===== config.mk =====
export PLATFORM = asap7
export DESIGN_NAME = ac_motor_vector_gate
export DESIGN_NICKNAME = d
export VERILOG_FILES = /design/src/rtl/ac_motor_vector_gate.sv
export SDC_FILE = /design/constraint.sdc
export NUM_CORES = 1
export LEC_CHECK = 0
export ABC_CLOCK_PERIOD_IN_PS = 200
export BUFFER_PORTS_ARGS = -buffer_cell BUFx2_ASAP7_75t_R
export CAP_MARGIN = 20
export CELL_PAD_IN_SITES_DETAIL_PLACEMENT = 0
export CELL_PAD_IN_SITES_GLOBAL_PLACEMENT = 1
export CORE_ASPECT_RATIO = 1.75
export CORE_UTILIZATION = 40
export CORNER = TC
export CTS_BUF_LIST = BUFx2_ASAP7_75t_R
export DETAILED_ROUTE_END_ITERATION = 16
export GPL_ROUTABILITY_DRIVEN = 0
export PLACE_DENSITY = 0.73
export SLEW_MARGIN = 0
export SYNTH_ARGS = -nofsm -noshare
export SYNTH_HDL_FRONTEND = slang
export SYNTH_HIERARCHICAL = 1
export SYNTH_MINIMUM_KEEP_SIZE = 0
export SYNTH_SLANG_ARGS = --single-unit

===== constraint.sdc =====
# times in ps, capacitances in fF
create_clock -name i_clk -period 200 [get_ports i_clk]
set_clock_uncertainty 20 [all_clocks]
set_input_delay 20 -clock i_clk [delete_from_list [all_inputs] [get_ports i_clk]]
set_output_delay 20 -clock i_clk [all_outputs]
set_load 2 [all_outputs]

===== src/rtl/ac_motor_vector_gate.sv =====
// Space-vector gate driver: decodes sector/phase-select into per-leg targets,
// then enforces an independent dead-time on each inverter leg.

module ac_motor_vector_gate_leg #(
    parameter int DEAD_CYCLES = 100
) (
    input  logic       i_clk,
    input  logic       i_reset_n,
    input  logic       i_kill,
    input  logic [1:0] i_tgt,
    output logic       o_gh,
    output logic       o_gl
);
    localparam logic [1:0] TGT_LOW  = 2'd1;
    localparam logic [1:0] TGT_HIGH = 2'd2;
    localparam logic [1:0] TGT_OFF  = 2'd0;
    localparam logic [7:0] LP_DEAD  = 8'(DEAD_CYCLES);

    logic [1:0] r_seen;
    logic [7:0] r_cnt;
    logic       r_gh, r_gl;
    logic       w_change, w_follow;
    logic [7:0] w_cnt_nxt;

    // The gate for a new target is released on the edge the counter reaches zero.
    always_comb begin
        w_change  = (i_tgt != r_seen);
        w_follow  = 1'b0;
        w_cnt_nxt = 8'd0;
        if (w_change) begin
            w_cnt_nxt = LP_DEAD;
            w_follow  = (LP_DEAD == 8'd0);
        end else if (r_cnt > 8'd1) begin
            w_cnt_nxt = r_cnt - 8'd1;
        end else begin
            w_follow  = 1'b1;
        end
    end

    always_ff @(posedge i_clk) begin
        if (!i_reset_n) begin
            r_seen <= TGT_OFF;
            r_cnt  <= 8'd0;
            r_gh   <= 1'b0;
            r_gl   <= 1'b0;
        end else begin
            r_seen <= i_tgt;
            r_cnt  <= w_cnt_nxt;
            r_gh   <= w_follow && !i_kill && (i_tgt == TGT_HIGH);
            r_gl   <= w_follow && !i_kill && (i_tgt == TGT_LOW);
        end
    end

    assign o_gh = r_gh;
    assign o_gl = r_gl;
endmodule

module ac_motor_vector_gate #(
    parameter int DEAD_CYCLES = 100,
    parameter int ZERO_MODE   = 2
) (
    input  logic       i_clk,
    input  logic       i_reset_n,
    input  logic       i_enable,
    input  logic [2:0] i_sector_in,
    input  logic       i_u_0,
    input  logic       i_u_low,
    input  logic       i_u_high,
    output logic       o_gate_ah,
    output logic       o_gate_al,
    output logic       o_gate_bh,
    output logic       o_gate_bl,
    output logic       o_gate_ch,
    output logic       o_gate_cl,
    output logic [2:0] o_phase_state,
    output logic       o_fault
);
    localparam logic [1:0] TGT_OFF  = 2'd0;
    localparam logic [1:0] TGT_LOW  = 2'd1;
    localparam logic [1:0] TGT_HIGH = 2'd2;

    // Leg index 2 = A, 1 = B, 0 = C, matching the {A,B,C} vector notation.
    logic [2:0][1:0] r_tgt;
    logic [2:0]      r_last_vec;
    logic            r_fault;

    logic       w_onehot, w_bad, w_fault_nxt, w_drive, w_kill;
    logic [2:0] w_lo_idx, w_hi_idx, w_zero_vec, w_vec;
    logic [2:0] w_gh, w_gl;

    function automatic logic [2:0] f_vec(input logic [2:0] idx);
        case (idx)
            3'd1:    f_vec = 3'b100;
            3'd2:    f_vec = 3'b110;
            3'd3:    f_vec = 3'b010;
            3'd4:    f_vec = 3'b011;
            3'd5:    f_vec = 3'b001;
            3'd6:    f_vec = 3'b101;
            default: f_vec = 3'b000;
        endcase
    endfunction

    always_comb begin
        w_onehot    = ({i_u_0, i_u_low, i_u_high} == 3'b100) ||
                      ({i_u_0, i_u_low, i_u_high} == 3'b010) ||
                      ({i_u_0, i_u_low, i_u_high} == 3'b001);
        w_bad       = i_enable && (!w_onehot || (i_sector_in > 3'd5));
        w_fault_nxt = r_fault || w_bad;
        w_drive     = i_enable && !w_fault_nxt;
        w_kill      = !i_enable || w_fault_nxt;
        w_lo_idx    = 3'(i_sector_in + 3'd1);
        w_hi_idx    = (i_sector_in == 3'd5) ? 3'd1 : 3'(i_sector_in + 3'd2);
        // Nearest zero: V7 after a two-high vector saves switching two legs.
        if (ZERO_MODE == 0)
            w_zero_vec = 3'b000;
        else if (ZERO_MODE == 1)
            w_zero_vec = 3'b111;
        else if ((r_last_vec == 3'b110) || (r_last_vec == 3'b011) || (r_last_vec == 3'b101))
            w_zero_vec = 3'b111;
        else
            w_zero_vec = 3'b000;
        if (i_u_0)
            w_vec = w_zero_vec;
        else if (i_u_low)
            w_vec = f_vec(w_lo_idx);
        else
            w_vec = f_vec(w_hi_idx);
    end

    always_ff @(posedge i_clk) begin
        if (!i_reset_n) begin
            r_tgt      <= {3{TGT_OFF}};
            r_last_vec <= 3'b100;
            r_fault    <= 1'b0;
        end else begin
            r_fault <= w_fault_nxt;
            for (int l = 0; l < 3; l++)
                r_tgt[l] <= !w_drive ? TGT_OFF : (w_vec[l] ? TGT_HIGH : TGT_LOW);
            if (w_drive && !i_u_0)
                r_last_vec <= w_vec;
        end
    end

    for (genvar l = 0; l < 3; l++) begin : g_leg
        ac_motor_vector_gate_leg #(.DEAD_CYCLES(DEAD_CYCLES)) u_leg (
            .i_clk     (i_clk),
            .i_reset_n (i_reset_n),
            .i_kill    (w_kill),
            .i_tgt     (r_tgt[l]),
            .o_gh      (w_gh[l]),
            .o_gl      (w_gl[l])
        );
        assign o_phase_state[l] = (r_tgt[l] == TGT_HIGH);
    end

    assign o_gate_ah = w_gh[2];
    assign o_gate_al = w_gl[2];
    assign o_gate_bh = w_gh[1];
    assign o_gate_bl = w_gl[1];
    assign o_gate_ch = w_gh[0];
    assign o_gate_cl = w_gl[0];
    assign o_fault   = r_fault;
endmodule


==> results of run 1 <==
[metal layers]
| layer | GRT usage | up-vias |
|---|---|---|
| M1 | - | 880 |
| M2 | 0.0885 | 1040 |
| M3 | 0.134 | 46 |
| M4 | 0.0188 | 16 |
| M5 | 0.0290 | 0 |
| M6 | 0 | 0 |
| M7 | 0 | - |
[registers in the layout, indices dropped and copies added (netlist names)]
name,cells
g_leg.u_leg/o_gh,3
r_last_vec,3
o_fault,1
g_leg.u_leg/r_cnt,24
g_leg.u_leg/o_gl,3
r_tgt,6
g_leg.u_leg/r_seen,6
[cell usage in the layout, fill, tap and decap left out]
cell type,instances
AND3x1,14
AOI211x1,1
XNOR2x1,4
AND2x4,9
XOR2x2,7
AO32x1,1
BUFx2,28
AND2x2,19
INVx1,23
AO31x2,1
OA211x2,4
DFFHQNx1,46
AO221x1,1
BUFx3,50
OAI21x1,1
OR3x1,4
BUFx6f,5
OR4x1,3
INVx2,6
OA21x2,26
NAND2x2,6
NOR2x1,9
AND3x4,1
XNOR2x2,9
AOI21x1,3
INVx3,1
AND4x2,9
AO21x1,2
NAND2x1,3
NOR3x1,5
[worst min-delay path, cell delays in order]
cell and delay, ps:
BUFx2 13, BUFx2 19, INVx1 12, AOI211x1 24, NOR2x1 15
[worst min path at each step]
stage,startpoint,end,slack [ps],cells after the start
after CTS,i_sector_in[2],r_tgt[3],0.8,5
after global placement,i_enable,o_fault,43,3
final,i_sector_in[0],r_tgt[4],7,5
after detailed placement,i_enable,o_fault,43,3
after floorplan,i_reset_n,o_fault,3,1
after global routing,i_sector_in[0],r_tgt[4],5,5
[logic make-up (layout without fill, tap and decap cells)]
family / count (synthesis) / after routing / synth area share
simple gates: 82 / 82 / 0.263
flops: 46 / 46 / 0.440
compound gates: 40 / 40 / 0.145
buf+inv: 29 / 113 / 0.0449
xor+xnor: 20 / 20 / 0.107
[through the flow]
stage | instance area [sq um] | setup slack [ps] | hold WS [ps] | util | std cells
global placement | 38.1 | -26.5 | 43.0 | 0.514 | 355
floorplan | 31.1 | -22.8 | 3.09 | - | 217
global route | 41.0 | -34.2 | 4.57 | 0.553 | 385
CTS | 40.1 | -27.8 | 0.764 | 0.542 | 378
finish | 41.0 | -28.2 | 7.41 | 0.553 | 385
detailed placement | 38.1 | -27.8 | 43.4 | 0.514 | 355
[report_power, final]
part	leakage (nW)	total, W	switching, W	internal [W]
Clock	0.443	0.000113	0.0000844	0.0000283
Sequential	10.2	0.000393	0.0000354	0.000357
Combinational	29.0	0.000533	0.000199	0.000334
[repair_timing]
item                                   in CTS  in global routing
pin swaps                                  15                 10
setup buffers                               8                  6
resized for setup                           9                  5
setup endpoints to repair                  40                 42
endpoints found under the hold margin      23                  1
hold buffers                                8                  1
[final cells by class]
type	instances	share of cell area
Clock buffer	5	0.00890
Clock inverter	2	0.00285
Inverter	28	0.0320
Multi-Input combinational cell	142	0.404
Sequential cell	46	0.327
Tap cell	84	0.0598
Timing Repair Buffer	78	0.165
==> metrics.cfg, run 1 <==
[run_status]
status=finished with violations
failed_checks=negative setup slack

[timing]
finalSetupTns_ps=-747
hold_viol=0
rsz0062_at_grt=yes
fin_crit_ps=228
worst_slack_ps=-28.2
drv_slew=0
period_share=1.14
max_freq_mhz=4380
slew_headroom=0.806
setup_viol=38
worst_slew_pin_slew_ps=62.2

[synth]
synth_cells=217
synthesis.nets=226
yosysMostFrequentCell=DFFHQNx1
async_flop_share=0
synth_top_area_share=0.440
synth_cell_types=24
synth_warnings=35
synth_seq_cells=46
ys.flop_type=DFFHQNx1
synth_commonest_cells=46 x DFFHQNx1, 28 x INVx1, 26 x OA21x2, 25 x AND2x2, 15 x AND3x1
synth.avg_cell_area_sq_um=0.141
yosys-top-cells-area=DFFHQNx1 44%, OA21x2 8.7%, AND2x2 7.2%
synth.cell_area_sq_um=30.5
seq_area_frac_synth=0.440
synth_top_area_cell=DFFHQNx1

[setup_path]
reg2reg_depth=5
cp_slowest_cell=DFFHQNx1
path_depth=5
path_cells=INVx1, BUFx3, XOR2x2, AND4x2, OA21x2
cp_num_buf_inv=2
critPathMaxFanout=5
cp.required_ps=224
max_stage_delay_ps=58
crit_path_end=g_leg[0].u_leg/r_cnt[1]
r2r-end=g_leg[0].u_leg/r_cnt[1]
worstSetupPathType=reg2reg
r2r_setup_slack_ps=-28
critPathLaunch=r_tgt[1]
worst_setup_path_end_kind=register
critPathLaunchType=register
crit_arrival_ps=252
r2r_start=r_tgt[1]
cp_top_family=flip-flops

[die]
core_sq_um=74.1
io_pins=19
die-width_microns=8.60
initial_core_util=0.412
dieArea_sq_um=117
dieHeight_microns=13.6
core.rowCount=42

[drt]
wl_microns=477
dr.first_iter.drc_count=25
via_per_inst=5.15
first_pass_iters=2
top_layer=M5
routed-wl-m4_microns=24
wl_m3_microns=269
vias=1982
drc=0
final_antenna_net_count=0
wl_m2_microns=163
routedWlPerCell_microns=1.24

[layout]
diodes=0
drive_above_1_share=0.601
n_fill_cell=418
syn_to_final_growth_pct=34.3
final-seq-area_sq_um=13.4
final_nets=310
multiInputGateArea_sq_um=16.5

[hold_path]
hold_path_class=in2reg

[clock_tree]
insertion_delay_ps=56
cts_tree=done
numCtsBuffers=5
cts_sinks=46
root_buffer=BUFx2
cts_max_path_buffers=2
clkTransAtPathRegs_ps=41
htree_levels=2

[power]
p_total_w=0.00104
irDropWorstVdd_mv=8.19
powerDensity_nw_per_um2=25300
power.leakage_nw=39.7

[global_route]
grt_pass1_vias=2066
overflow=0
grt_max_degree=18
grt_pass1_wl_microns=836
track_usage=0.0559

[run]
cap_violations=0

[placed_design]
post-dp-hpwl_microns=366
io_buffers=18

(Power assumes the default switching activity.)
==> run 2: changes to the inputs <==
--- a/config.mk
+++ b/config.mk
@@ -5,6 +5,7 @@
 export SDC_FILE = /design/constraint.sdc
 export NUM_CORES = 1
 export LEC_CHECK = 0
+export ABC_AREA = 1
 export ABC_CLOCK_PERIOD_IN_PS = 200
 export BUFFER_PORTS_ARGS = -buffer_cell BUFx2_ASAP7_75t_R
 export CAP_MARGIN = 20
==> metrics.cfg, run 2 <==
[timing]
slew_headroom=0.822  ; +0.0169
worst_slack_ps=-24.0  ; +4.23 ps
max_freq_mhz=4460  ; +1.9%
finalHoldWorstSlack_ps=2.13  ; -5.27 ps
rsz0062_at_grt=yes
worst_slew_pin_slew_ps=56.8  ; -5.39 ps
setup_viol=40  ; +5.3%
drv_slew=0  ; unchanged
hold_viol=0  ; unchanged
fin_crit_ps=224  ; -4.23 ps
period_share=1.12  ; -0.0211

[setup_path]
max_stage_delay_ps=74  ; +16 ps
r2r-end=r_tgt[4]
r2r_setup_slack_ps=-24  ; +4 ps
path_cells=OR3x1, NAND3x1, AND2x2, AND2x2
crit_arrival_ps=249  ; -3 ps
reg2reg_depth=4  ; -1
worst_setup_path_end_kind=register
cp_num_buf_inv=0  ; -2
path_common_cell=AND2x2
critPathMaxFanout=4  ; -1
r2r_start=r_last_vec[2]
cp_top_family=simple AND/OR/NAND/NOR gates
critPathLaunchType=register
worstSetupPathType=reg2reg
cp_slowest_cell=DFFHQNx1
cp.required_ps=225  ; about the same

[run_status]
failed_checks=negative setup slack
status=finished with violations

[power]
powerDensity_nw_per_um2=24700  ; -2.5%
p_int_w=0.000713  ; -0.89%
p_comb_frac=0.560  ; +0.047
seq_power_share=0.341  ; -0.037
power.leakage_nw=42.7  ; +7.7%
p_switching_w=0.000473  ; +48%
swShare=0.399  ; +0.0916
p_clk_frac=0.099  ; -0.010
irDropWorstVdd_mv=5.49  ; -33%

[die]
core.rowCount=46  ; +9.5%
io_pins=19  ; unchanged
dieArea_sq_um=137  ; +17%
initial_core_util=0.412  ; +0.000427
dieHeight_microns=14.7  ; +8.7%
core_sq_um=89.9  ; +21%
die-width_microns=9.27  ; +7.8%

[synth]
async_flop_share=0  ; unchanged
synth_warnings=35  ; unchanged
synth_top_area_cell=DFFHQNx1
yosys-top-cells-area=DFFHQNx1 36%, AOI21x1 7.9%, NOR2x1 7.8%
yosysMostFrequentCell=DFFHQNx1
ys.flop_type=DFFHQNx1
seq_area_frac_synth=0.362  ; -0.0776
synth_seq_cells=46  ; unchanged
synthesis.nets=282  ; +25%
synth_cell_types=26  ; +8.3%
synth.avg_cell_area_sq_um=0.136  ; -3.5%
synth_commonest_cells=46 x DFFHQNx1, 33 x NOR2x1, 32 x INVx1, 25 x AOI21x1, 21 x NAND2x1
synth.cell_area_sq_um=37.0  ; +21%
synth_top_area_share=0.362  ; -0.0776
synth_cells=273  ; +26%

[drt]
routedWlPerCell_microns=1.20  ; -3.4%
first_pass_iters=2  ; unchanged
via_per_inst=4.93  ; -4.2%
drc=0  ; unchanged
final_antenna_net_count=0  ; unchanged
vias=2273  ; +15%
dr.first_iter.drc_count=16  ; -36%
wl_microns=552  ; +16%

[hold_path]
min_delay_path_depth=6  ; +1
hold_path_class=in2reg
hold_path.startpoint=i_sector_in[0]
whs_endpoint=r_tgt[2]

[global_route]
grt_max_degree=14  ; -4
track_usage=0.0563  ; +0.000410
grt_pass1_wl_microns=987  ; +18%
grt_pass1_vias=2356  ; +14%
overflow=0  ; unchanged

[clock_tree]
numCtsBuffers=5  ; unchanged
cts_tree=done
clkTransAtPathRegs_ps=41  ; about the same
cts_max_path_buffers=2  ; unchanged
cts_sinks=46  ; unchanged
htree_levels=2  ; unchanged
root_buffer=BUFx2
insertion_delay_ps=56  ; about the same

[layout]
diodes=0  ; unchanged
syn_to_final_growth_pct=29.6
final_cell_count_no_fill=461  ; +20%
regMostFlops=g_leg.u_leg/r_cnt
drive_above_1_share=0.485  ; -0.116
n_fill_cell=499  ; +19%
top_regs=g_leg.u_leg/r_cnt x24, g_leg.u_leg/r_seen x6, r_tgt x6
final_nets=377  ; +22%
multiInputGateArea_sq_um=21.4  ; +30%
final_common_cell=BUFx3
largest_reg_flops=24  ; unchanged
final_cell_mix=63 x BUFx3, 46 x DFFHQNx1, 30 x NOR2x1, 29 x INVx1, 29 x BUFx2
final-seq-area_sq_um=13.4  ; unchanged

[placed_design]
io_buffers=18  ; unchanged
post-dp-hpwl_microns=449  ; +23%
placed_cells=429  ; +21%

[run]
cap_violations=0  ; unchanged

==> run 2: cell count changes in the layout (fill, tap and decap cells not counted), moves of 14 or more <==
cell,delta
NOR2x1,+21
NAND2x1,+14
OAI21x1,+14
OA21x2,-24
NAND2x2,+17
AOI21x1,+22
==> run 2: power groups by stage <==
stage          Clock [W]  Combinational, W  Sequential (W)
4_1_cts         0.000121          0.000649        0.000406
6_report        0.000117          0.000665        0.000404
5_1_grt         0.000129          0.000698        0.000408
3_3_place_gp           0          0.000609        0.000422
3_5_place_dp           0          0.000610        0.000422
2_1_floorplan          0          0.000447        0.000430
==> run 2: cell families (layout without fill, tap and decap cells) <==
family / count (synthesis) / after routing / share of synthesized area
simple gates: 120 / 120 / 0.355
compound gates: 48 / 48 / 0.147
flops: 46 / 46 / 0.362
buf+inv: 44 / 140 / 0.0705
xor+xnor: 15 / 15 / 0.0650
==> run 2: layer usage <==
metal,track usage,wire length [microns],vias up
M5,0.0241,19,0
M7,0,0,-
M6,0,0,0
M4,0.0137,15,13
M3,0.133,323,30
M2,0.0988,194,1195
M1,-,-,1035
==> run 2: how the worst max path moves through the flow <==
stage,endpoint,slack [ps],cells after the start,startpoint
final,r_tgt[4],-24,4,r_last_vec[2]
after global routing,o_phase_state[1],-33,4,r_tgt[2]
after CTS,o_phase_state[1],-24,4,r_tgt[2]
after detailed placement,r_last_vec[0],-24,8,i_u_0
after global placement,r_last_vec[0],-20,8,i_u_0
after floorplan,g_leg[0].u_leg/r_cnt[2],-8,5,g_leg[0].u_leg/r_cnt[2]
==> run 2: tightest hold or removal path, cell delays in order <==
cell and delay, ps:
BUFx2 17, NOR2x1 13, NOR2x1 12, OAI21x1 11, NAND2x2 14, NOR2x2 12
==> run 2: area by class of cell <==
| cell class | instances | area share |
|---|---|---|
| Timing Repair Buffer | 90 | 0.160 |
| Sequential cell | 46 | 0.279 |
| Clock buffer | 5 | 0.00759 |
| Clock inverter | 3 | 0.00365 |
| Tap cell | 92 | 0.0559 |
| Inverter | 42 | 0.0468 |
| Multi-Input combinational cell | 183 | 0.446 |
==> run 2: timing repair <==
| action | 4_1_cts | 5_1_grt |
|---|---|---|
| setup endpoints to repair | 40 | 41 |
| endpoints found under the hold margin | 24 | 0 |
| pin swaps | 11 | 23 |
| hold buffers | 10 | 0 |
| setup buffers | 10 | 4 |
| gates resized for setup | 6 | 7 |
==> run 2: per-stage QoR <==
step	setup TNS (ps)	area (sq um)	power (W)	utilization	setup WS, ps
after floorplan	-158	37.0	0.000877	-	-7.62
after global placement	-602	45.0	0.00103	0.501	-20.1
after detailed placement	-617	45.0	0.00103	0.501	-23.7
after CTS	-572	47.3	0.00118	0.526	-24.1
after global routing	-794	48.0	0.00123	0.534	-32.8
final	-508	48.0	0.00119	0.534	-24.0
==> run 3: changes to the inputs <==
--- a/config.mk
+++ b/config.mk
@@ -7,7 +7,7 @@
 export LEC_CHECK = 0
 export ABC_AREA = 1
 export ABC_CLOCK_PERIOD_IN_PS = 200
-export BUFFER_PORTS_ARGS = -buffer_cell BUFx2_ASAP7_75t_R
+export BUFFER_PORTS_ARGS = -buffer_cell BUFx4_ASAP7_75t_R
 export CAP_MARGIN = 20
 export CELL_PAD_IN_SITES_DETAIL_PLACEMENT = 0
 export CELL_PAD_IN_SITES_GLOBAL_PLACEMENT = 1
@@ -17,7 +17,7 @@
 export CTS_BUF_LIST = BUFx2_ASAP7_75t_R
 export DETAILED_ROUTE_END_ITERATION = 16
 export GPL_ROUTABILITY_DRIVEN = 0
-export PLACE_DENSITY = 0.73
+export PLACE_DENSITY = 0.74
 export SLEW_MARGIN = 0
 export SYNTH_ARGS = -nofsm -noshare
 export SYNTH_HDL_FRONTEND = slang
==> metrics.cfg, run 3 (same netlist as run 2, synthesis figures left out) <==
[run_status]
status=finished with violations
failed_checks=negative setup slack

[drt]
wl_m3_microns=322  ; -0.31%
first_pass_iters=4  ; +2
routedWlPerCell_microns=1.19  ; -0.22%
drc=0  ; unchanged
routed-wl-m4_microns=19  ; +27%
via_per_inst=4.92  ; -0.19%
wl_m2_microns=189  ; -2.6%
wl_microns=546  ; -1.1%
vias=2249  ; -1.1%
dr.first_iter.drc_count=38  ; +22
final_antenna_net_count=0  ; unchanged

[clock_tree]
cts_sinks=46  ; unchanged
cts_max_path_buffers=2  ; unchanged
numCtsBuffers=5  ; unchanged
cts_tree=done
htree_levels=2  ; unchanged
root_buffer=BUFx2
insertion_delay_ps=56  ; about the same
clkTransAtPathRegs_ps=41  ; about the same

[die]
dieHeight_microns=14.7  ; unchanged
core.rowCount=46  ; unchanged
initial_core_util=0.412  ; unchanged
io_pins=19  ; unchanged
core_sq_um=89.9  ; unchanged
die-width_microns=9.27  ; unchanged
dieArea_sq_um=137  ; unchanged

[setup_path]
critPathMaxFanout=5  ; +1
critPathLaunchType=register
path_common_cell=NAND2x2
worst_setup_path_end_kind=register
crit_arrival_ps=246  ; -3 ps
cp_slowest_cell=DFFHQNx1
cp_num_buf_inv=3  ; +3
worstSetupPathType=reg2reg
max_stage_delay_ps=57  ; -17 ps
path_cells=INVx1, BUFx3, XOR2x2, NAND2x2, INVx4, NAND2x2, AOI21x1
cp.required_ps=222  ; -3 ps
cp_top_family=flip-flops

[timing]
fin_crit_ps=224  ; -0.349 ps
setup_viol=40  ; unchanged
finalHoldWorstSlack_ps=2.70  ; +0.561 ps
worst_slew_pin_slew_ps=47.7  ; -9.09 ps
finalSetupTns_ps=-611  ; -103 ps
hold_viol=0  ; unchanged
rsz0062_at_grt=yes
max_freq_mhz=4470  ; +0.16%
worst_slack_ps=-23.6  ; +0.349 ps
drv_slew=0  ; unchanged
slew_headroom=0.851  ; +0.0284
period_share=1.12  ; -0.00174

[layout]
largest_reg_flops=24  ; unchanged
n_fill_cell=509  ; +2.0%
top_regs=g_leg.u_leg/r_cnt x24, g_leg.u_leg/r_seen x6, r_tgt x6
diodes=0  ; unchanged
final_common_cell=BUFx3
final_nets=373  ; -1.1%
final_cell_mix=59 x BUFx3, 46 x DFFHQNx1, 31 x NOR2x1, 30 x INVx1, 25 x AOI21x1
syn_to_final_growth_pct=29.4
regMostFlops=g_leg.u_leg/r_cnt
final_cell_count_no_fill=457  ; -0.87%
drive_above_1_share=0.466  ; -0.0193

[global_route]
grt_pass1_wl_microns=989  ; +0.20%
overflow=0  ; unchanged
track_usage=0.0560  ; -0.000264
grt_max_degree=14  ; unchanged
grt_pass1_vias=2397  ; +1.7%

[power]
powerDensity_nw_per_um2=23800  ; -3.7%
power.leakage_nw=43.7  ; +2.4%
irDropWorstVdd_mv=6.41  ; +17%

[placed_design]
post-dp-hpwl_microns=454  ; +1.0%
io_buffers=18  ; unchanged
placed_cells=432  ; +0.70%
post-place-ws_ps=-20.4  ; +3.30 ps

[hold_path]
hold_path_class=in2reg

[run]
cap_violations=0  ; unchanged

==> run 3: power breakdown <==
| group | switching (W) | total [W] | leakage, nW | internal (W) |
|---|---|---|---|---|
| logic | 0.000318 | 0.000617 | 33.0 | 0.000299 |
| registers | 0.0000469 | 0.000406 | 10.2 | 0.000359 |
| clock network | 0.0000849 | 0.000118 | 0.512 | 0.0000331 |
| total | 0.000450 | 0.00114 | 43.7 | 0.000691 |
==> run 3: layer usage <==
| metal | track usage | share of wire | vias to the layer above |
|---|---|---|---|
| M6 | 0 | 0 | 0 |
| M3 | 0.135 | 0.59 | 40 |
| M4 | 0.0137 | 0.035 | 8 |
| M7 | 0 | 0 | - |
| M5 | 0.0220 | 0.026 | 0 |
| M1 | - | - | 1028 |
| M2 | 0.0972 | 0.35 | 1173 |
==> run 3: worst register-to-register path: stages, from the launching register on <==
cell and delay, ps:
DFFHQNx1 57, INVx1 12, BUFx3 19, XOR2x2 35, NAND2x2 19, INVx4 16
NAND2x2 16, AOI21x1 16
==> run 3: final timing paths <==
| path | start | to | slack, ps | cells after the start |
|---|---|---|---|---|
| hold / removal | i_u_high | r_tgt[3] | 3 | 5 |
| setup / recovery | r_tgt[4] | g_leg[2].u_leg/r_cnt[1] | -24 | 7 |
| hold reg to reg | g_leg[0].u_leg/r_cnt[5] | g_leg[0].u_leg/r_cnt[5] | 51 | 2 |
| setup reg to reg | r_tgt[4] | g_leg[2].u_leg/r_cnt[1] | -24 | 7 |
==> run 3: metrics by stage <==
step                      instance area [sq um]  utilization  power (W)
final                                      47.9        0.533    0.00114
after global routing                       47.9        0.533    0.00119
after detailed placement                   45.7        0.508    0.00103
after floorplan                            37.0            -   0.000877
after global placement                     45.7        0.508    0.00103
after CTS                                  47.8        0.532    0.00115
==> run 3: cell type report <==
type / count / area [sq um] / area share
Multi-Input combinational cell: 183 / 21.2 / 0.442
Sequential cell: 46 / 13.4 / 0.280
Timing Repair Buffer: 86 / 7.87 / 0.164
Tap cell: 92 / 2.68 / 0.0560
Inverter: 42 / 2.23 / 0.0465
Clock buffer: 6 / 0.437 / 0.00912
Clock inverter: 2 / 0.117 / 0.00243
==> run 3: timing repair <==
action | CTS | global route
hold buffers | 8 | 0
endpoints found under the hold margin | 24 | 0
endpoints found under the setup margin | 38 | 41
pin swaps | 5 | 13
resized for setup | 7 | 4
setup buffers | 9 | 0
